$ cat src/rtl/branch_resolve_unit.sv
// branch_resolve_unit: in-order prediction queue matched against execute outcomes; stats counters under BRU_STATS_EN
module branch_resolve_unit #(
  parameter int DEPTH = 4,
  parameter int PC_W = 8,
  parameter int CNT_W = 16
) (
  input  logic                       clk,
  input  logic                       rst,
  input  logic                       pred_valid,
  input  logic                       pred_taken,
  input  logic [PC_W-1:0]            pred_pc,
  output logic                       pred_ready,
  input  logic                       res_valid,
  input  logic                       res_taken,
  output logic                       res_ready,
  output logic                       upd_valid,
  output logic                       upd_taken,
  output logic [PC_W-1:0]            upd_pc,
  output logic                       mispredict,
  output logic [$clog2(DEPTH):0]     inflight,
  output logic [CNT_W-1:0]           br_count,
  output logic [CNT_W-1:0]           mis_count
);
  localparam int AW = $clog2(DEPTH);
  logic [PC_W:0] mem [DEPTH];
  logic [AW-1:0] rd_ptr, wr_ptr;
  logic [AW:0] cnt;
  logic push, pop, mis;
  assign inflight = cnt;
  assign pred_ready = cnt != (AW+1)'(DEPTH);
  assign res_ready = cnt != '0;
  assign push = pred_valid && pred_ready;
  assign pop = res_valid && res_ready;
  assign mis = pop && (mem[rd_ptr][PC_W] ^ res_taken);
  always_ff @(posedge clk) begin
    if (push) mem[wr_ptr] <= {pred_taken, pred_pc};
  end
  always_ff @(posedge clk or posedge rst) begin
    if (rst) begin
      rd_ptr <= '0;
      wr_ptr <= '0;
      cnt <= '0;
      upd_valid <= 1'b0;
      upd_taken <= 1'b0;
      upd_pc <= '0;
      mispredict <= 1'b0;
    end else begin
      wr_ptr <= wr_ptr + AW'(push);
      rd_ptr <= mis ? wr_ptr + AW'(push) : rd_ptr + AW'(pop);
      cnt <= mis ? '0 : cnt + (AW+1)'(push) - (AW+1)'(pop);
      upd_valid <= pop;
      upd_taken <= pop && res_taken;
      upd_pc <= pop ? mem[rd_ptr][PC_W-1:0] : '0;
      mispredict <= mis;
    end
  end
`ifdef BRU_STATS_EN
  always_ff @(posedge clk or posedge rst) begin
    if (rst) begin
      br_count <= '0;
      mis_count <= '0;
    end else begin
      if (pop && !(&br_count)) br_count <= br_count + 1'b1;
      if (mis && !(&mis_count)) mis_count <= mis_count + 1'b1;
    end
  end
`else
  assign br_count = '0;
  assign mis_count = '0;
`endif
endmodule

$ cat config.mk
export PLATFORM = asap7
export DESIGN_NAME = branch_resolve_unit
export DESIGN_NICKNAME = d
export VERILOG_FILES = /design/src/rtl/branch_resolve_unit.sv
export SDC_FILE = /design/constraint.sdc
export NUM_CORES = 1
export LEC_CHECK = 0
export ABC_AREA = 1
export BUFFER_PORTS_ARGS = -buffer_cell BUFx4_ASAP7_75t_R
export CORE_MARGIN = 2
export CORE_UTILIZATION = 45
export CORNER = BC
export DETAILED_ROUTE_END_ITERATION = 12
export PLACE_DENSITY = 0.72
export RECOVER_POWER = 50
export SYNTH_ARGS = -nofsm -noshare
export SYNTH_HDL_FRONTEND = slang
export SYNTH_SLANG_ARGS = --single-unit
$ cat constraint.sdc
# times in ps, capacitances in fF
create_clock -name clk -period 179 [get_ports clk]
set_input_delay 8.95 -clock clk [delete_from_list [all_inputs] [get_ports clk]]
set_output_delay 8.95 -clock clk [all_outputs]
set_load 1 [all_outputs]
$ cat asap7_excerpts/config.mk
# Excerpt of asap7/config.mk
# A value set with ?= is a default, which the design's own settings replace.
export DONT_USE_CELLS          = *x1p*_ASAP7* *xp*_ASAP7*
export DONT_USE_CELLS          += SDF* ICG*
export MIN_ROUTING_LAYER       ?= M2
export MIN_CLK_ROUTING_LAYER   ?= M4
export MAX_ROUTING_LAYER       ?= M7
$ cat asap7_excerpts/tech.lef
# Excerpt of asap7/lef/asap7_tech_1x_201209.lef
LAYER M2
  TYPE ROUTING ;
  DIRECTION HORIZONTAL ;
  WIDTH 0.018 ;
  PITCH 0.045 0.036 ;
END M2
LAYER M3
  TYPE ROUTING ;
  DIRECTION VERTICAL ;
  PITCH 0.036 ;
  WIDTH 0.018 ;
END M3
LAYER M4
  TYPE ROUTING ;
  DIRECTION HORIZONTAL ;
  PITCH 0.048 ;
  WIDTH 0.024 ;
END M4
LAYER M5
  TYPE ROUTING ;
  DIRECTION VERTICAL ;
  PITCH 0.048 ;
  WIDTH 0.024 ;
END M5
LAYER M6
  TYPE ROUTING ;
  DIRECTION HORIZONTAL ;
  PITCH 0.064 ;
  WIDTH 0.032 ;
END M6
LAYER M7
  TYPE ROUTING ;
  DIRECTION VERTICAL ;
  PITCH 0.064 ;
  WIDTH 0.032 ;
  TYPE ROUTING ;
  DIRECTION VERTICAL ;
END M7
# Excerpt of asap7/lef/asap7sc7p5t_28_R_1x_220121a.lef
SITE asap7sc7p5t
  CLASS CORE ;
  SIZE 0.054 BY 0.270 ;
END asap7sc7p5t
$ cat asap7_excerpts/setRC.tcl
# Excerpt of asap7/setRC.tcl
# kohm/um and fF/um, for estimates until the routed wires are extracted.
set_layer_rc -layer M2 -resistance 4.62311E-02 -capacitance 1.84542E-01
set_layer_rc -layer M3 -resistance 3.63251E-02 -capacitance 1.53955E-01
set_layer_rc -layer M4 -resistance 2.03083E-02 -capacitance 1.89434E-01
set_layer_rc -layer M5 -resistance 1.93005E-02 -capacitance 1.71593E-01
set_layer_rc -layer M6 -resistance 1.18619E-02 -capacitance 1.76146E-01
set_layer_rc -layer M7 -resistance 1.25311E-02 -capacitance 1.47030E-01
set_wire_rc -signal -resistance 3.23151E-02 -capacitance 1.73323E-01
set_wire_rc -clock -resistance 5.13971E-02 -capacitance 1.44549E-01
$ cat asap7_excerpts/cells.lib
/* Excerpt of the cell library that the flow read, with its values unchanged. It holds, for a
   selection of cell families, the type with the most total area after synthesis of run 1. It also
   covers part of the worst setup path after synthesis of run 1. Delay tables are given for some
   arcs of that path. All files have the units and conditions of the first. Everything else is left
   out. */
/* asap7/lib/NLDM/asap7sc7p5t_AO_RVT_FF_nldm_211120.lib.gz */
library (asap7sc7p5t_AO_RVT_FF_nldm_211120) {
  delay_model : table_lookup;
  capacitive_load_unit (1,ff);
  leakage_power_unit : "1pW";
  time_unit : "1ps";
  voltage_unit : "1V";
  nom_temperature : 0;
  nom_voltage : 0.77;
  operating_conditions (PVT_0P77V_0C) {
    process : 1;
    temperature : 0;
    voltage : 0.77;
  }
  cell (AO21x1_ASAP7_75t_R) {
    area : 0.08748;
    leakage_power () {
      value : 82.0151;
    }
    pin (Y) {
      direction : output;
      function : "(A1 * A2) + (B)";
    }
    pin (A1) {
      direction : input;
      capacitance : 0.620008;
    }
    pin (A2) {
      direction : input;
      capacitance : 0.634173;
    }
    pin (B) {
      direction : input;
      capacitance : 0.634463;
    }
  }
}
/* asap7/lib/NLDM/asap7sc7p5t_OA_RVT_FF_nldm_211120.lib.gz */
library (asap7sc7p5t_OA_RVT_FF_nldm_211120) {
  lu_table_template (delay_template_7x7_x1) {
    variable_1 : input_net_transition;
    variable_2 : total_output_net_capacitance;
  }
  cell (OAI21x1_ASAP7_75t_R) {
    area : 0.11664;
    leakage_power () {
      value : 91.5746;
    }
    pin (Y) {
      direction : output;
      function : "(!A1 * !A2) + (!B)";
      timing () {
        related_pin : "A1";
        timing_sense : negative_unate;
        timing_type : combinational;
        cell_rise (delay_template_7x7_x1) {
          index_1 ("5, 10, 20, 40, 80, 160, 320");
          index_2 ("0.72, 1.44, 2.88, 5.76, 11.52, 23.04, 46.08");
          values ( \
            "7.6241, 9.54004, 13.247, 20.5936, 35.1885, 64.3767, 122.719", \
            "9.12952, 11.0154, 14.7337, 22.0504, 36.7651, 65.9289, 124.215", \
            "11.6419, 13.9745, 17.9575, 25.3339, 39.8842, 68.9281, 127.262", \
            "15.0582, 18.0923, 23.2044, 31.831, 46.4458, 75.3441, 133.735", \
            "19.9028, 23.8258, 30.5066, 41.588, 58.9753, 88.3953, 146.111", \
            "27.3357, 32.2726, 40.6349, 55.1452, 78.124, 113.971, 172.629", \
            "39.0794, 45.3435, 56.0742, 74.0835, 104.022, 150.002, 223.298" \
          );
        }
      }
    }
    pin (A1) {
      direction : input;
      capacitance : 1.23921;
    }
    pin (A2) {
      direction : input;
      capacitance : 1.07892;
    }
    pin (B) {
      direction : input;
      capacitance : 1.37889;
    }
  }
}
/* asap7/lib/NLDM/asap7sc7p5t_SEQ_RVT_FF_nldm_220123.lib */
library (asap7sc7p5t_SEQ_RVT_FF_nldm_220123) {
  lu_table_template (delay_template_7x7) {
    variable_1 : input_net_transition;
    variable_2 : total_output_net_capacitance;
  }
  cell (DFFASRHQNx1_ASAP7_75t_R) {
    area : 0.37908;
    pin (QN) {
      direction : output;
      function : "IQN";
      timing () {
        related_pin : "CLK";
        timing_sense : non_unate;
        timing_type : rising_edge;
        cell_fall (delay_template_7x7) {
          index_1 ("5, 10, 20, 40, 80, 160, 320");
          index_2 ("0.72, 1.44, 2.88, 5.76, 11.52, 23.04, 46.08");
          values ( \
            "36.5224, 40.4407, 46.7566, 56.3899, 71.9257, 99.6584, 153.253", \
            "38.0546, 41.9779, 48.2945, 57.9249, 73.4601, 101.169, 154.744", \
            "40.8568, 44.7739, 51.0991, 60.73, 76.2625, 103.966, 157.508", \
            "45.0069, 48.9207, 55.2367, 64.8754, 80.4174, 108.155, 161.747", \
            "50.5199, 54.4289, 60.7485, 70.3828, 85.9414, 113.695, 167.257", \
            "57.7569, 61.6462, 67.9493, 77.5765, 93.1119, 120.851, 174.49", \
            "66.8251, 70.6945, 76.9778, 86.5942, 102.135, 129.85, 183.41" \
          );
        }
      }
    }
    pin (CLK) {
      direction : input;
      capacitance : 0.503152;
    }
    pin (D) {
      direction : input;
      capacitance : 0.623429;
    }
    pin (RESETN) {
      direction : input;
      capacitance : 0.802909;
    }
    pin (SETN) {
      direction : input;
      capacitance : 1.16446;
    }
    ff (IQN,IQNN) {
      clear : "!SETN";
      clocked_on : "CLK";
      next_state : "!D";
      preset : "!RESETN";
    }
  }
  cell (DFFHQNx1_ASAP7_75t_R) {
    area : 0.2916;
    leakage_power () {
      value : 150.698;
    }
    pin (QN) {
      direction : output;
      function : "IQN";
    }
    pin (CLK) {
      direction : input;
      capacitance : 0.52201;
    }
    pin (D) {
      direction : input;
      capacitance : 0.62135;
    }
    ff (IQN,IQNN) {
      clocked_on : "CLK";
      next_state : "!D";
    }
  }
}
# Word-level counts from Yosys, hierarchy flattened
# Memories as Yosys holds them, arrays and structs flattened.
# Index checks and enable logic that the tools add are counted.
[classes]
add_sub_neg = 4
n_eq_ne = 1
mux = 5
bitwise = 1
n_reduce_logical = 5
[op_table]
columns = ["operator", "count"]
rows = [
  ["$mux 8", 1],
  ["$add 2x1->2", 2],
  ["$logic_and 1x1->1", 4],
  ["$add 3x1->3", 1],
  ["$mux 3", 1],
  ["$ne 3x3->1 const B", 1],
  ["$reduce_bool 3->1", 1],
  ["$sub 3x1->3", 1],
  ["$mux 1", 2],
  ["$mux 2", 1],
  ["$xor 1x1->1", 1],
]
[totals]
reg_bits = 18
mem_bits_rw = 36
in_bits = 14
output_inout_bits = 48
word_cells = 24
n_memories = 1
[mem_list]
columns = ["memory", "words", "width", "read_ports", "rd_clocked_by_memory_dff", "write_ports", "line", "text"]
rows = [
  ["mem", 4, 9, 1, 0, 1, "25", "logic [PC_W:0] mem [DEPTH];"],
]

# Depth between registers and ports, before layout
# Gate-level depths: netlist of run 1.
[depth]
ltp_word = 5
ltp_mapped = 8
mapped_depth_nobuf = 7

# Worst setup path after synthesis of run 1
# No wires, ideal clock.
[synth_path]
kind = "reg-to-reg"
start = "reg cnt[2] (netlist: inflight[2])"
end = "reg cnt[2] (netlist: inflight[2])"
setup_time_ps = 15.2
t_arrival_ps = 185.1
required_time_ps = 163.8
setup_slack_ps = -21.2
path_stages_with_launch = 7
path_buffers = 0
period_less_slack_ps = 200.2
path_cell_list = "DFFASRHQNx1 -> OAI21x1 -> XOR2x2 -> NAND2x1 -> FAx1 -> XOR2x2 -> NOR2x1"
[synth_between]
elab_chain_len = 5
elab_cells_between_ends = 8
cone_classes = "2 x add/sub; 1 x eq/ne; 1 x mux; 4 x reduce/logical"
[synth_rtl]
columns = ["item", "line", "text"]
rows = [
  ["start, declared", "27", "logic [AW:0] cnt;"],
  ["start signal, assigned", "50", "cnt <= mis ? '0 : cnt + (AW+1)'(push) - (AW+1)'(pop);"],
  ["$ne 3x3->1", "30", "assign pred_ready = cnt != (AW+1)'(DEPTH);"],
  ["$logic_and 1x1->1", "32", "assign push = pred_valid && pred_ready;"],
  ["$add 3x1->3", "50", ""],
  ["$sub 3x1->3", "50", ""],
  ["$mux 3 (*)", "50", ""],
]
# Mark *: on every way between the ends. The rest lies on a longest branch, timed or not.

# Final worst setup path of run 1
[layout_path]
start = "reg cnt[1] (netlist: inflight[1])"
end = "reg rd_ptr[1]"
[layout_between]
elab_chain_len = 4
elab_cells_between_ends = 8
cone_classes = "2 x add/sub; 1 x eq/ne; 1 x mux; 4 x reduce/logical"
[layout_rtl]
columns = ["item", "line", "text"]
rows = [
  ["$ne 3x3->1 or $reduce_bool 3->1 (tied branches)", "30, 31", ""],
  ["$logic_and 1x1->1 (on tied branches)", "32, 33", ""],
  ["$add 2x1->2 or $logic_and 1x1->1 (tied branches)", "49, 34", ""],
  ["$mux 2 (*)", "49", "rd_ptr <= mis ? wr_ptr + AW'(push) : rd_ptr + AW'(pop);"],
  ["end signal, assigned", "49", ""],
  ["end, declared", "26", "logic [AW-1:0] rd_ptr, wr_ptr;"],
]
# Marks and branches as above.

# Use of the excerpt's cells after synthesis of run 1
[synth_cells_by_type]
columns = ["cell_type", "count", "area_um2"]
rows = [
  ["DFFHQNx1", 36, 10.498],
  ["DFFASRHQNx1", 18, 6.823],
  ["AO21x1", 47, 4.112],
  ["OAI21x1", 27, 3.149],
  ["types not in the excerpt (21)", 170, 15.557],
  ["total", 298, 40.139],
]

# Worst setup path after synthesis of run 1, arc by arc
# No wires, ideal clock.
[synth_launch]
kind = "reg-to-reg"
launch_clock_arrival_ps = 0.0
[synth_arcs]
columns = ["cell_type", "pins", "edge_in_out", "input_slew_ps", "load_cap_fF", "arc_delay_ps", "out_arrival_ps"]
rows = [
  ["DFFASRHQNx1", "CLK -> QN", "rise -> fall", 0.0, 8.38, 61.9, 61.9],
  ["OAI21x1", "A1 -> Y", "fall -> rise", 52.5, 4.80, 31.8, 93.7],
  ["XOR2x2", "B -> Y", "rise -> rise", 42.0, 2.00, 34.1, 127.8],
  ["NAND2x1", "B -> Y", "rise -> fall", 11.2, 1.65, 8.7, 136.5],
  ["FAx1", "CI -> CON", "fall -> rise", 12.2, 1.08, 17.5, 154.1],
  ["XOR2x2", "B -> Y", "rise -> fall", 30.1, 1.09, 23.6, 177.7],
  ["NOR2x1", "A -> Y", "fall -> rise", 8.0, 0.62, 7.3, 185.1],
]
[synth_path_end]
t_arrival_ps = 185.1
required_time_ps = 163.8
setup_slack_ps = -21.2

==> flow_summary.html, run 1 <==
<table>
<tr><th>Metric</th><th>Value</th></tr>
<tr><th colspan="2">Clocking</th></tr>
<tr><td>Clock root cell</td><td>BUFx2_ASAP7_75t_R</td></tr>
<tr><td>Max Root-Sink Buffers</td><td>2</td></tr>
<tr><td>Maximum level of the CTS H-tree</td><td>2</td></tr>
<tr><td>Clock latency of the later-clocked register in the worst-skew pair</td><td>47 ps</td></tr>
<tr><td>TritonCTS clock tree</td><td>built</td></tr>
<tr><td>TritonCTS sink count</td><td>54</td></tr>
<tr><td>Number of buffers created by CTS</td><td>5</td></tr>
<tr><td>Clk slew on worst S/H paths</td><td>42 ps</td></tr>
<tr><th colspan="2">Finish</th></tr>
<tr><td>Layout overhead on the synthesized area</td><td>23.5%</td></tr>
<tr><td>Area occupied by registers</td><td>17.3 µm²</td></tr>
<tr><td>Final core utilization</td><td>0.578</td></tr>
<tr><td>Area taken by multi-input logic gates</td><td>17.8 µm²</td></tr>
<tr><td>NumNets Final</td><td>408</td></tr>
<tr><td>Fraction of layout cells with a size suffix above 1</td><td>0.371</td></tr>
<tr><td>Most frequent standard cell in the layout excluding fill and tap cells</td><td>AO21x1_ASAP7_75t_R</td></tr>
<tr><td>Count of inserted antenna diode cells</td><td>0</td></tr>
<tr><td>Filler cell count in the final layout</td><td>477</td></tr>
<tr><td>Top library cells by usage in the layout, fill and taps aside</td><td>AO21x1_ASAP7_75t_R, DFFHQNx1_ASAP7_75t_R, TIELOx1_ASAP7_75t_R</td></tr>
<tr><th colspan="2">Detailed routing</th></tr>
<tr><td>Detailed-route wire length per cell</td><td>1.63 µm</td></tr>
<tr><td>Vias per std cell</td><td>5.65</td></tr>
<tr><td>Detailed Route Iter0 Violations</td><td>39</td></tr>
<tr><td>Number of DRC violations after detailed routing</td><td>0</td></tr>
<tr><td>Post-route antenna net violation count</td><td>0</td></tr>
<tr><td>Routed via count</td><td>2608</td></tr>
<tr><td>Pre-Repair DR Iteration Count</td><td>3</td></tr>
<tr><td>Drt total wl</td><td>754 µm</td></tr>
<tr><th colspan="2">Power and ir drop</th></tr>
<tr><td>Sw Share</td><td>0.385</td></tr>
<tr><td>Part of the power in registers</td><td>0.355</td></tr>
<tr><td>Power density over the cells</td><td>54700 mW/mm²</td></tr>
<tr><td>Leakage</td><td>26.4 nW</td></tr>
<tr><td>Switching power summed over all nets</td><td>0.00105 W</td></tr>
<tr><td>Pint</td><td>0.00167 W</td></tr>
<tr><td>Power share of the combinational group</td><td>0.565</td></tr>
<tr><td>Share of power burned in the clock network</td><td>0.080</td></tr>
<tr><td>VDD IR max</td><td>0.0114 V</td></tr>
<tr><th colspan="2">Worst setup path</th></tr>
<tr><td>Critical path endpoint category</td><td>register</td></tr>
<tr><td>WP data arrival</td><td>218 ps</td></tr>
<tr><td>Series of cell instances along the critical path</td><td>NAND2x2 &gt; OAI21x1 &gt; BUFx6f &gt; NOR2x2 &gt; BUFx3 &gt; XOR2x2 &gt; NAND2x1 &gt; NAND2x1</td></tr>
<tr><td>R2R Path End</td><td>rd_ptr[1]</td></tr>
<tr><td>Critical path's largest stage delay</td><td>58 ps</td></tr>
<tr><td>Crit-path most repeated cell</td><td>NAND2x1_ASAP7_75t_R</td></tr>
<tr><td>Category of the worst setup path launch point</td><td>register</td></tr>
<tr><td>Reg-to-reg slack, setup</td><td>-9 ps</td></tr>
<tr><td>Launching point of the worst reg2reg path</td><td>inflight[1]</td></tr>
<tr><td>Biggest fanout along the worst timing path</td><td>4</td></tr>
<tr><td>Start-to-end type of the worst setup path</td><td>register to register</td></tr>
<tr><td>Worst reg2reg path depth</td><td>8</td></tr>
<tr><td>Highest-delay cell along the critical path</td><td>DFFASRHQNx1_ASAP7_75t_R</td></tr>
<tr><td>Critical path data required time</td><td>209 ps</td></tr>
<tr><th colspan="2">Synthesis</th></tr>
<tr><td>Post-synthesis cell area</td><td>40.1 µm²</td></tr>
<tr><td>Netlist cell types</td><td>25</td></tr>
<tr><td>Proportion of synthesized flip-flops having asynchronous set or reset</td><td>0.333</td></tr>
<tr><td>Synth warn</td><td>1</td></tr>
<tr><td>Mapped Avg Cell Area</td><td>0.135 µm²</td></tr>
<tr><td>Register bit total from synthesis</td><td>54</td></tr>
<tr><td>Most used flip-flop cell after synthesis</td><td>DFFHQNx1_ASAP7_75t_R</td></tr>
<tr><td>Post-synthesis sequential area ratio</td><td>0.432</td></tr>
<tr><td>Number of standard cells after synthesis</td><td>298</td></tr>
<tr><th colspan="2">Timing</th></tr>
<tr><td>Number of max-slew violations in the final report</td><td>0</td></tr>
<tr><td>Crit share post-route</td><td>1.05</td></tr>
<tr><td>Transition at the pin with the smallest max-transition slack</td><td>112 ps</td></tr>
<tr><td>Post-route worst setup slack</td><td>-8.63 ps</td></tr>
<tr><td>Hold Violations, Final</td><td>0</td></tr>
<tr><td>Worst-case clock skew</td><td>5.88 ps</td></tr>
<tr><td>Worst-case headroom to the max-slew limit</td><td>0.650</td></tr>
<tr><td>Number of setup violations in the final report</td><td>28</td></tr>
<tr><td>Minimum clock period</td><td>188 ps</td></tr>
<tr><td>FMAX</td><td>5.33 GHz</td></tr>
<tr><td>Unrepaired setup endpoints after global routing</td><td>true</td></tr>
<tr><th colspan="2">Placed design</th></tr>
<tr><td>Routability Congestion</td><td>0.562</td></tr>
<tr><td>Number of buffers inserted by port buffering</td><td>29</td></tr>
<tr><td>Post-detailed-placement half-perimeter wirelength</td><td>580 µm</td></tr>
<tr><td>Placement Setup Slack</td><td>-6.75 ps</td></tr>
<tr><th colspan="2">Min path</th></tr>
<tr><td>Startpoint of the most critical hold path</td><td>pred_pc[3]</td></tr>
<tr><td>Hold Path Sink</td><td>mem[3][3]</td></tr>
<tr><td>Class of the most critical hold timing path</td><td>primary input to register</td></tr>
<tr><td>Hold-critical path depth</td><td>4</td></tr>
<tr><th colspan="2">Die</th></tr>
<tr><td>Core region area</td><td>85.8 µm²</td></tr>
<tr><td>Number of placement rows</td><td>34</td></tr>
<tr><td>Die width</td><td>13.4 µm</td></tr>
<tr><td>Die Height</td><td>13.4 µm</td></tr>
<tr><td>Die footprint</td><td>181 µm²</td></tr>
<tr><td>Number of top-level pins</td><td>62</td></tr>
<tr><td>Initial core utilization</td><td>0.468</td></tr>
<tr><th colspan="2">Global routing</th></tr>
<tr><td>Total congestion overflow</td><td>0</td></tr>
<tr><td>Vias in the first global route</td><td>2458</td></tr>
<tr><td>Pin count of the biggest net entering global routing</td><td>19</td></tr>
<tr><td>Global-route wire length before repair</td><td>1210 µm</td></tr>
<tr><td>GRT Overall Usage</td><td>0.0513</td></tr>
<tr><th colspan="2">Outcome</th></tr>
<tr><td>Failing checks</td><td>negative setup slack</td></tr>
<tr><td>Run status</td><td>finished with violations</td></tr>
<tr><th colspan="2">Job</th></tr>
<tr><td>Number of max-cap violations</td><td>0</td></tr>
</table>
[registers in the layout (all words and copies together) (netlist names)]
signal / count
wr_ptr: 2
mispredict: 1
upd_valid: 1
mem: 36
rd_ptr: 2
upd_pc: 8
upd_taken: 1
inflight: 3
[critical path, delay by kind of cell (launching register included)]
kind                   cells  cell delay [ps]
flip-flops                 1               58
AND/OR/NAND/NOR            4               39
buffers and inverters      2               34
XOR/XNOR                   1               25
AO/OA/AOI/OAI              1               16
[layer usage]
layer  track usage  wire length [µm]
M2           0.110               284
M6               0                 0
M5          0.0205                35
M7               0                 0
M3           0.104               370
M4          0.0154                64
[power by group through the flow]
stage	Sequential, W	Combinational (W)	Clock [W]
final	0.000964	0.00153	0.000216
after global routing	0.000979	0.00160	0.000231
after CTS	0.000960	0.00149	0.000219
after detailed placement	0.000975	0.00145	0
after global placement	0.000972	0.00144	0
after floorplan	0.000977	0.00121	0
[how the worst max path moves through the flow]
stage | start | to | slack, ps | cells past startpoint
after global placement | inflight[0] | mem[1][7] | -4 | 7
after floorplan | inflight[2] | inflight[2] | -17 | 6
after CTS | inflight[1] | rd_ptr[1] | -9 | 8
after detailed placement | inflight[0] | mem[1][7] | -7 | 7
final | inflight[1] | rd_ptr[1] | -9 | 8
after global routing | inflight[1] | rd_ptr[1] | -13 | 8
[synthesized netlist by cell type (all sizes together) (2+ instances only)]
master,number,area (µm²)
NAND2,34,3.56
BUF,45,3.89
DFFASRHQN,18,6.82
INV,33,1.56
DFFHQN,36,10.5
AND2,2,0.233
OAI21,27,3.15
AO21,50,4.42
XOR2,8,1.28
OA21,18,1.84
NOR2,11,1.08
AOI21,11,1.28
[kinds of logic (layout without fill, tap and decap cells)]
group / count (synthesis) / count (layout) / synth area share
xor+xnor: 8 / 8 / 0.0320
compound gates: 107 / 107 / 0.270
fa+ha+maj: 1 / 1 / 0.00509
flops: 54 / 54 / 0.432
other cells: 2 / 50 / 0.00218
simple gates: 48 / 49 / 0.124
buf+inv: 78 / 125 / 0.136
[repair_timing]
| action | 4_1_cts | 5_1_grt |
|---|---|---|
| pin swaps | 5 | 6 |
| endpoints found under the hold margin | 66 | 1 |
| hold buffers | 23 | 1 |
| endpoints found under the setup margin | 38 | 39 |
| cloned | 1 | 1 |
| resized for setup | 2 | 7 |
| setup buffers | 3 | 5 |
[area by class of cell]
type,count,area share
clock inverters,3,0.0100
multi-input cells,165,0.360
clock buffers,5,0.00735
repair buffers,84,0.158
flip-flops and latches,54,0.349
tie cells,50,0.0441
well taps,68,0.0400
inverters,33,0.0315
[through the flow]
step	TNS [ps]	power [W]	hold slack (ps)	cells	area [µm²]
after floorplan	-134	0.00219	13.5	346	42.2
after global placement	-28.4	0.00241	33.0	420	45.5
after detailed placement	-68.1	0.00243	33.0	420	45.5
after CTS	-95.2	0.00267	0.385	455	48.6
after global routing	-230	0.00281	2.56	462	49.6
final	-62.2	0.00271	4.53	462	49.6
No activity file was read; power rests on OpenSTA's default activity.
==> inputs of run 2 (changes only) <==
- clock period: 179 -> 163 ps (I/O delays scaled with it)
==> flow_summary.html, run 2 (synthesized netlist as in run 1, its figures left out) <==
<table>
<tr><th>Metric</th><th>Value</th></tr>
<tr><th colspan="2">Outcome</th></tr>
<tr><td>Run status</td><td>finished with violations</td></tr>
<tr><td>Failing checks</td><td>negative setup slack</td></tr>
<tr><th colspan="2">Timing</th></tr>
<tr><td>Transition at the pin with the smallest max-transition slack</td><td>119 ps</td></tr>
<tr><td>Hold Violations, Final</td><td>0</td></tr>
<tr><td>Number of max-slew violations in the final report</td><td>0</td></tr>
<tr><td>Minimum clock period</td><td>182 ps</td></tr>
<tr><td>Post-route worst setup slack</td><td>-19.3 ps</td></tr>
<tr><td>Unrepaired setup endpoints after global routing</td><td>true</td></tr>
<tr><td>Number of setup violations in the final report</td><td>45</td></tr>
<tr><td>Worst-case headroom to the max-slew limit</td><td>0.629</td></tr>
<tr><td>FMAX</td><td>5.49 GHz</td></tr>
<tr><td>Worst-case clock skew</td><td>3.92 ps</td></tr>
<tr><td>Crit share post-route</td><td>1.12</td></tr>
<tr><th colspan="2">Global routing</th></tr>
<tr><td>GRT Overall Usage</td><td>0.0547</td></tr>
<tr><td>Vias in the first global route</td><td>2638</td></tr>
<tr><td>Total congestion overflow</td><td>0</td></tr>
<tr><td>Pin count of the biggest net entering global routing</td><td>19</td></tr>
<tr><td>Global-route wire length before repair</td><td>1300 µm</td></tr>
<tr><th colspan="2">Power and ir drop</th></tr>
<tr><td>Share of power burned in the clock network</td><td>0.070</td></tr>
<tr><td>Total power draw</td><td>0.00325 W</td></tr>
<tr><td>Sw Share</td><td>0.379</td></tr>
<tr><td>VDD IR max</td><td>0.0147 V</td></tr>
<tr><td>Leakage</td><td>29.5 nW</td></tr>
<tr><td>Power density over the cells</td><td>61700 mW/mm²</td></tr>
<tr><td>Part of the power in registers</td><td>0.325</td></tr>
<tr><td>Pint</td><td>0.00202 W</td></tr>
<tr><td>Power share of the combinational group</td><td>0.606</td></tr>
<tr><td>Switching power summed over all nets</td><td>0.00123 W</td></tr>
<tr><th colspan="2">Finish</th></tr>
<tr><td>Most frequent standard cell in the layout excluding fill and tap cells</td><td>AO21x1_ASAP7_75t_R</td></tr>
<tr><td>Register with the highest flop count</td><td>mem</td></tr>
<tr><td>Layout overhead on the synthesized area</td><td>31.3%</td></tr>
<tr><td>Fraction of layout cells with a size suffix above 1</td><td>0.409</td></tr>
<tr><td>Non-filler instance count after layout</td><td>484</td></tr>
<tr><td>Top library cells by usage in the layout, fill and taps aside</td><td>AO21x1_ASAP7_75t_R, DFFHQNx1_ASAP7_75t_R, TIELOx1_ASAP7_75t_R, BUFx3_ASAP7_75t_R, INVx1_ASAP7_75t_R</td></tr>
<tr><td>Count of inserted antenna diode cells</td><td>0</td></tr>
<tr><td>Area occupied by registers</td><td>17.3 µm²</td></tr>
<tr><td>Filler cell count in the final layout</td><td>447</td></tr>
<tr><td>Area taken by multi-input logic gates</td><td>18.5 µm²</td></tr>
<tr><td>NumNets Final</td><td>430</td></tr>
<tr><td>Final core utilization</td><td>0.615</td></tr>
<tr><td>Max FFs per register</td><td>36</td></tr>
<tr><th colspan="2">Worst setup path</th></tr>
<tr><td>Critical path data required time</td><td>197 ps</td></tr>
<tr><td>Worst reg2reg path depth</td><td>8</td></tr>
<tr><td>WP data arrival</td><td>216 ps</td></tr>
<tr><td>Category of the worst setup path launch point</td><td>register</td></tr>
<tr><td>Start-to-end type of the worst setup path</td><td>register to register</td></tr>
<tr><td>Biggest fanout along the worst timing path</td><td>6</td></tr>
<tr><td>Critical path endpoint category</td><td>register</td></tr>
<tr><th colspan="2">Clocking</th></tr>
<tr><td>Clk slew on worst S/H paths</td><td>38 ps</td></tr>
<tr><td>Clock latency of the later-clocked register in the worst-skew pair</td><td>43 ps</td></tr>
<tr><td>Max Root-Sink Buffers</td><td>2</td></tr>
<tr><td>Maximum level of the CTS H-tree</td><td>2</td></tr>
<tr><td>Number of buffers created by CTS</td><td>5</td></tr>
<tr><td>Clock root cell</td><td>BUFx2_ASAP7_75t_R</td></tr>
<tr><td>TritonCTS clock tree</td><td>built</td></tr>
<tr><td>TritonCTS sink count</td><td>54</td></tr>
<tr><th colspan="2">Detailed routing</th></tr>
<tr><td>WL M3</td><td>374 µm</td></tr>
<tr><td>Pre-Repair DR Iteration Count</td><td>3</td></tr>
<tr><td>Routed via count</td><td>2760</td></tr>
<tr><td>Vias per std cell</td><td>5.70</td></tr>
<tr><td>Post-route antenna net violation count</td><td>0</td></tr>
<tr><td>Drt total wl</td><td>808 µm</td></tr>
<tr><td>Number of DRC violations after detailed routing</td><td>0</td></tr>
<tr><td>Detailed Route Iter0 Violations</td><td>42</td></tr>
<tr><td>M4 routed WL</td><td>82 µm</td></tr>
<tr><td>M2 layer wirelength in the final routing</td><td>322 µm</td></tr>
<tr><td>Detailed-route wire length per cell</td><td>1.67 µm</td></tr>
<tr><th colspan="2">Die</th></tr>
<tr><td>Core region area</td><td>85.8 µm²</td></tr>
<tr><td>Die width</td><td>13.4 µm</td></tr>
<tr><td>Number of top-level pins</td><td>62</td></tr>
<tr><td>Number of placement rows</td><td>34</td></tr>
<tr><td>Die footprint</td><td>181 µm²</td></tr>
<tr><td>Initial core utilization</td><td>0.468</td></tr>
<tr><td>Die Height</td><td>13.4 µm</td></tr>
<tr><th colspan="2">Placed design</th></tr>
<tr><td>Placement Setup Slack</td><td>-23.4 ps</td></tr>
<tr><td>Routability Congestion</td><td>0.573</td></tr>
<tr><td>Inst Count DP</td><td>433</td></tr>
<tr><td>Post-detailed-placement half-perimeter wirelength</td><td>586 µm</td></tr>
<tr><td>Number of buffers inserted by port buffering</td><td>29</td></tr>
<tr><th colspan="2">Min path</th></tr>
<tr><td>Class of the most critical hold timing path</td><td>primary input to async pin</td></tr>
<tr><th colspan="2">Job</th></tr>
<tr><td>Number of max-cap violations</td><td>0</td></tr>
</table>
[run 2: layout make-up]
class,count,area share
Sequential cell,54,0.329
Clock buffer,6,0.00830
Tap cell,68,0.0376
Tie cell,50,0.0415
Timing Repair Buffer,102,0.199
Inverter,33,0.0307
Multi-Input combinational cell,169,0.351
Clock inverter,2,0.00332
[run 2: timing repair]
action | CTS | global route
pin swaps | 11 | 10
endpoints found under the hold margin | 59 | 0
setup buffers | 10 | 8
setup endpoints to repair | 45 | 51
gates resized for setup | 20 | 23
gates cloned | 6 | 0
hold buffers | 22 | 0
[run 2: power groups by stage]
stage / clock network [W] / logic [W] / registers [W]
after floorplan: 0 / 0.00133 / 0.00107
after global placement: 0 / 0.00168 / 0.00107
after detailed placement: 0 / 0.00169 / 0.00107
after CTS: 0.000228 / 0.00186 / 0.00105
after global routing: 0.000240 / 0.00205 / 0.00107
final: 0.000227 / 0.00197 / 0.00106
[run 2: stage by stage]
step                TNS (ps)  hold slack (ps)  area, µm²
detailed placement      -679             32.1       46.8
floorplan               -567             12.7       42.2
finish                  -617            0.754       52.7
CTS                     -567             2.74       51.1
global route            -857             2.24       52.7
global placement        -601             32.1       46.8
[run 2: critical path, cell delays in order, from the launching register on]
cell                     delay, ps
DFFASRHQNx1_ASAP7_75t_R         54
BUFx3_ASAP7_75t_R               19
AND2x4_ASAP7_75t_R              15
NAND2x2_ASAP7_75t_R              7
AND3x4_ASAP7_75t_R              19
BUFx12f_ASAP7_75t_R             15
BUFx12f_ASAP7_75t_R             14
AO21x1_ASAP7_75t_R              18
OAI21x1_ASAP7_75t_R              6
[run 2: per-layer routing]
metal,vias up,global-route usage,part of all wire
M1,1109,-,-
M2,1459,0.127,0.40
M3,163,0.106,0.46
M4,29,0.0140,0.10
M5,0,0.0191,0.036
M6,0,0,0
M7,-,0,0
[run 2: final timing paths]
path	end	startpoint	slack, ps
setup / recovery	mem[0][4]	inflight[0]	-19
hold / removal	upd_pc[7]	rst	0.8
setup reg to reg	mem[0][4]	inflight[0]	-19
hold reg to reg	upd_pc[4]	mem[2][4]	43
max in group asynchronous	upd_taken	rst	134
min in group clk	mem[3][7]	pred_pc[7]	6
==> inputs of run 3 (changes only) <==
- CELL_PAD_IN_SITES_DETAIL_PLACEMENT: not set -> 1
- CELL_PAD_IN_SITES_GLOBAL_PLACEMENT: not set -> 1
- CORE_UTILIZATION: 45 -> 40
- PLACE_DENSITY: 0.72 -> 0.79
==> flow_summary.html, run 3 (synthesized netlist as in run 1, its figures left out) <==
<table>
<tr><th>Metric</th><th>Value</th></tr>
<tr><th colspan="2">Power and ir drop</th></tr>
<tr><td>Share of power burned in the clock network</td><td>0.097</td></tr>
<tr><td>Switching power summed over all nets</td><td>0.00130 W</td></tr>
<tr><td>Leakage</td><td>30.4 nW</td></tr>
<tr><td>Pint</td><td>0.00214 W</td></tr>
<tr><td>Power density over the cells</td><td>64300 mW/mm²</td></tr>
<tr><td>Part of the power in registers</td><td>0.311</td></tr>
<tr><td>VDD IR max</td><td>0.0131 V</td></tr>
<tr><td>Power share of the combinational group</td><td>0.592</td></tr>
<tr><td>Sw Share</td><td>0.377</td></tr>
<tr><th colspan="2">Finish</th></tr>
<tr><td>Fraction of layout cells with a size suffix above 1</td><td>0.414</td></tr>
<tr><td>Non-filler instance count after layout</td><td>492</td></tr>
<tr><td>Top library cells by usage in the layout, fill and taps aside</td><td>AO21x1_ASAP7_75t_R, DFFHQNx1_ASAP7_75t_R, BUFx3_ASAP7_75t_R</td></tr>
<tr><td>Max FFs per register</td><td>36</td></tr>
<tr><td>Most frequent standard cell in the layout excluding fill and tap cells</td><td>AO21x1_ASAP7_75t_R</td></tr>
<tr><td>Layout overhead on the synthesized area</td><td>33.3%</td></tr>
<tr><td>Design Area, Final</td><td>53.5 µm²</td></tr>
<tr><td>Register with the highest flop count</td><td>mem</td></tr>
<tr><td>Filler cell count in the final layout</td><td>676</td></tr>
<tr><td>Count of inserted antenna diode cells</td><td>0</td></tr>
<tr><td>NumNets Final</td><td>434</td></tr>
<tr><th colspan="2">Worst setup path</th></tr>
<tr><td>Start-to-end type of the worst setup path</td><td>register to register</td></tr>
<tr><td>Launching point of the worst reg2reg path</td><td>inflight[2]</td></tr>
<tr><td>Category of the worst setup path launch point</td><td>register</td></tr>
<tr><td>WP data arrival</td><td>224 ps</td></tr>
<tr><td>CP endpoint</td><td>inflight[1]</td></tr>
<tr><td>Worst setup path startpoint</td><td>inflight[2]</td></tr>
<tr><td>Biggest fanout along the worst timing path</td><td>4</td></tr>
<tr><td>R2R Path End</td><td>inflight[1]</td></tr>
<tr><td>Highest-delay cell along the critical path</td><td>DFFASRHQNx1_ASAP7_75t_R</td></tr>
<tr><td>Worst reg2reg path depth</td><td>7</td></tr>
<tr><td>Critical path's largest stage delay</td><td>48 ps</td></tr>
<tr><td>Critical path data required time</td><td>195 ps</td></tr>
<tr><td>Series of cell instances along the critical path</td><td>BUFx6f &gt; INVx8 &gt; OAI21x1 &gt; XOR2x2 &gt; NAND2x2 &gt; FAx1 &gt; OA21x2</td></tr>
<tr><td>Reg-to-reg slack, setup</td><td>-30 ps</td></tr>
<tr><td>Critical path endpoint category</td><td>register</td></tr>
<tr><th colspan="2">Clocking</th></tr>
<tr><td>Clock latency of the later-clocked register in the worst-skew pair</td><td>45 ps</td></tr>
<tr><td>Max Root-Sink Buffers</td><td>2</td></tr>
<tr><td>Clock root cell</td><td>BUFx2_ASAP7_75t_R</td></tr>
<tr><td>TritonCTS clock tree</td><td>built</td></tr>
<tr><td>Maximum level of the CTS H-tree</td><td>2</td></tr>
<tr><td>TritonCTS sink count</td><td>54</td></tr>
<tr><td>Number of buffers created by CTS</td><td>5</td></tr>
<tr><td>Clk slew on worst S/H paths</td><td>38 ps</td></tr>
<tr><th colspan="2">Global routing</th></tr>
<tr><td>Pin count of the biggest net entering global routing</td><td>19</td></tr>
<tr><td>Total congestion overflow</td><td>0</td></tr>
<tr><td>Vias in the first global route</td><td>2900</td></tr>
<tr><td>Busiest grt layer</td><td>M3</td></tr>
<tr><td>GRT Overall Usage</td><td>0.0588</td></tr>
<tr><td>M2 usage</td><td>0.116</td></tr>
<tr><td>Global-route wire length before repair</td><td>1480 µm</td></tr>
<tr><td>Global routing M3 resource utilization</td><td>0.132</td></tr>
<tr><td>M4 usage in global routing</td><td>0.0155</td></tr>
<tr><th colspan="2">Die</th></tr>
<tr><td>Die Height</td><td>14.0 µm</td></tr>
<tr><td>Number of top-level pins</td><td>62</td></tr>
<tr><td>Die footprint</td><td>196 µm²</td></tr>
<tr><td>Core region area</td><td>96.6 µm²</td></tr>
<tr><td>Initial core utilization</td><td>0.416</td></tr>
<tr><td>Number of placement rows</td><td>36</td></tr>
<tr><td>Die width</td><td>14.0 µm</td></tr>
<tr><th colspan="2">Placed design</th></tr>
<tr><td>Post-detailed-placement half-perimeter wirelength</td><td>669 µm</td></tr>
<tr><td>Inst Count DP</td><td>436</td></tr>
<tr><td>Placement Setup Slack</td><td>-23.7 ps</td></tr>
<tr><td>Routability Congestion</td><td>0.551</td></tr>
<tr><td>Placed standard-cell area</td><td>46.8 µm²</td></tr>
<tr><td>Number of buffers inserted by port buffering</td><td>29</td></tr>
<tr><th colspan="2">Outcome</th></tr>
<tr><td>Failing checks</td><td>negative setup slack</td></tr>
<tr><td>Run status</td><td>finished with violations</td></tr>
<tr><th colspan="2">Detailed routing</th></tr>
<tr><td>Post-route antenna net violation count</td><td>0</td></tr>
<tr><td>Detailed Route Iter0 Violations</td><td>57</td></tr>
<tr><td>Number of DRC violations after detailed routing</td><td>0</td></tr>
<tr><td>Drt total wl</td><td>1010 µm</td></tr>
<tr><td>Pre-Repair DR Iteration Count</td><td>4</td></tr>
<tr><td>Detailed-route wire length per cell</td><td>2.05 µm</td></tr>
<tr><td>Vias per std cell</td><td>5.95</td></tr>
<tr><td>Routed via count</td><td>2926</td></tr>
<tr><th colspan="2">Timing</th></tr>
<tr><td>Number of max-slew violations in the final report</td><td>0</td></tr>
<tr><td>Crit share post-route</td><td>1.18</td></tr>
<tr><td>FMAX</td><td>5.19 GHz</td></tr>
<tr><td>Transition at the pin with the smallest max-transition slack</td><td>117 ps</td></tr>
<tr><td>Worst-case clock skew</td><td>5.28 ps</td></tr>
<tr><td>Hold Violations, Final</td><td>0</td></tr>
<tr><td>Number of setup violations in the final report</td><td>53</td></tr>
<tr><td>Unrepaired setup endpoints after global routing</td><td>true</td></tr>
<tr><td>Post-route worst setup slack</td><td>-29.7 ps</td></tr>
<tr><td>Worst-case headroom to the max-slew limit</td><td>0.634</td></tr>
<tr><td>Minimum clock period</td><td>193 ps</td></tr>
<tr><th colspan="2">Job</th></tr>
<tr><td>Number of max-cap violations</td><td>0</td></tr>
<tr><th colspan="2">Min path</th></tr>
<tr><td>Class of the most critical hold timing path</td><td>primary input to async pin</td></tr>
</table>
==> run 3: power groups by stage <==
stage | Clock, W | Combinational (W) | Sequential, W
3_3_place_gp | 0 | 0.00167 | 0.00107
6_report | 0.000333 | 0.00204 | 0.00107
4_1_cts | 0.000334 | 0.00189 | 0.00105
5_1_grt | 0.000349 | 0.00212 | 0.00108
3_5_place_dp | 0 | 0.00170 | 0.00108
2_1_floorplan | 0 | 0.00133 | 0.00107
==> run 3: how the worst min path moves through the flow <==
stage	from	end	slack [ps]	cells after the start
floorplan	pred_pc[7]	mem[0][7]	13	2
global placement	pred_pc[6]	mem[3][6]	32	2
detailed placement	pred_pc[6]	mem[3][6]	32	2
CTS	rst	upd_pc[6]	2	3
global route	rst	upd_pc[0]	2	3
finish	rst	upd_pc[6]	0.2	3
==> run 3: final cells by class <==
class	count	area, µm²	area share
Timing Repair Buffer	107	10.8	0.202
Inverter	33	1.65	0.0308
Clock buffer	7	0.977	0.0183
Tie cell	50	2.19	0.0409
Clock inverter	1	0.117	0.00218
Sequential cell	54	17.3	0.324
Tap cell	72	2.10	0.0392
Multi-Input combinational cell	168	18.3	0.343
==> run 3: metrics by stage <==
stage / hold slack (ps) / power (W) / setup TNS, ps / util
2_1_floorplan: 12.7 / 0.00240 / -567 / -
3_5_place_dp: 32.4 / 0.00278 / -569 / 0.485
3_3_place_gp: 32.4 / 0.00274 / -465 / 0.485
6_report: 0.204 / 0.00344 / -933 / 0.554
4_1_cts: 1.74 / 0.00328 / -732 / 0.537
5_1_grt: 1.77 / 0.00355 / -1173 / 0.554
==> run 3: what timing repair did <==
| action | 4_1_cts | 5_1_grt |
|---|---|---|
| cloned | 5 | 2 |
| resized for setup | 30 | 20 |
| hold endpoints to repair | 60 | 0 |
| setup buffers | 9 | 12 |
| setup endpoints to repair | 53 | 56 |
| pin swaps | 15 | 13 |
| hold buffers | 23 | 0 |
==> run 3: worst max-delay path: cells and delay by family (launching register included) <==
family / cells / cell delay (ps)
flops: 1 / 48
xor+xnor: 1 / 28
compound gates: 2 / 35
simple gates: 1 / 10
fa+ha+maj: 1 / 33
buf+inv: 2 / 22
==> run 3: metal layers <==
metal  wire (µm)  part of all wire
M2           358              0.35
M3           539              0.53
M4            70             0.069
M5            42             0.042
M6             0                 0
M7             0                 0
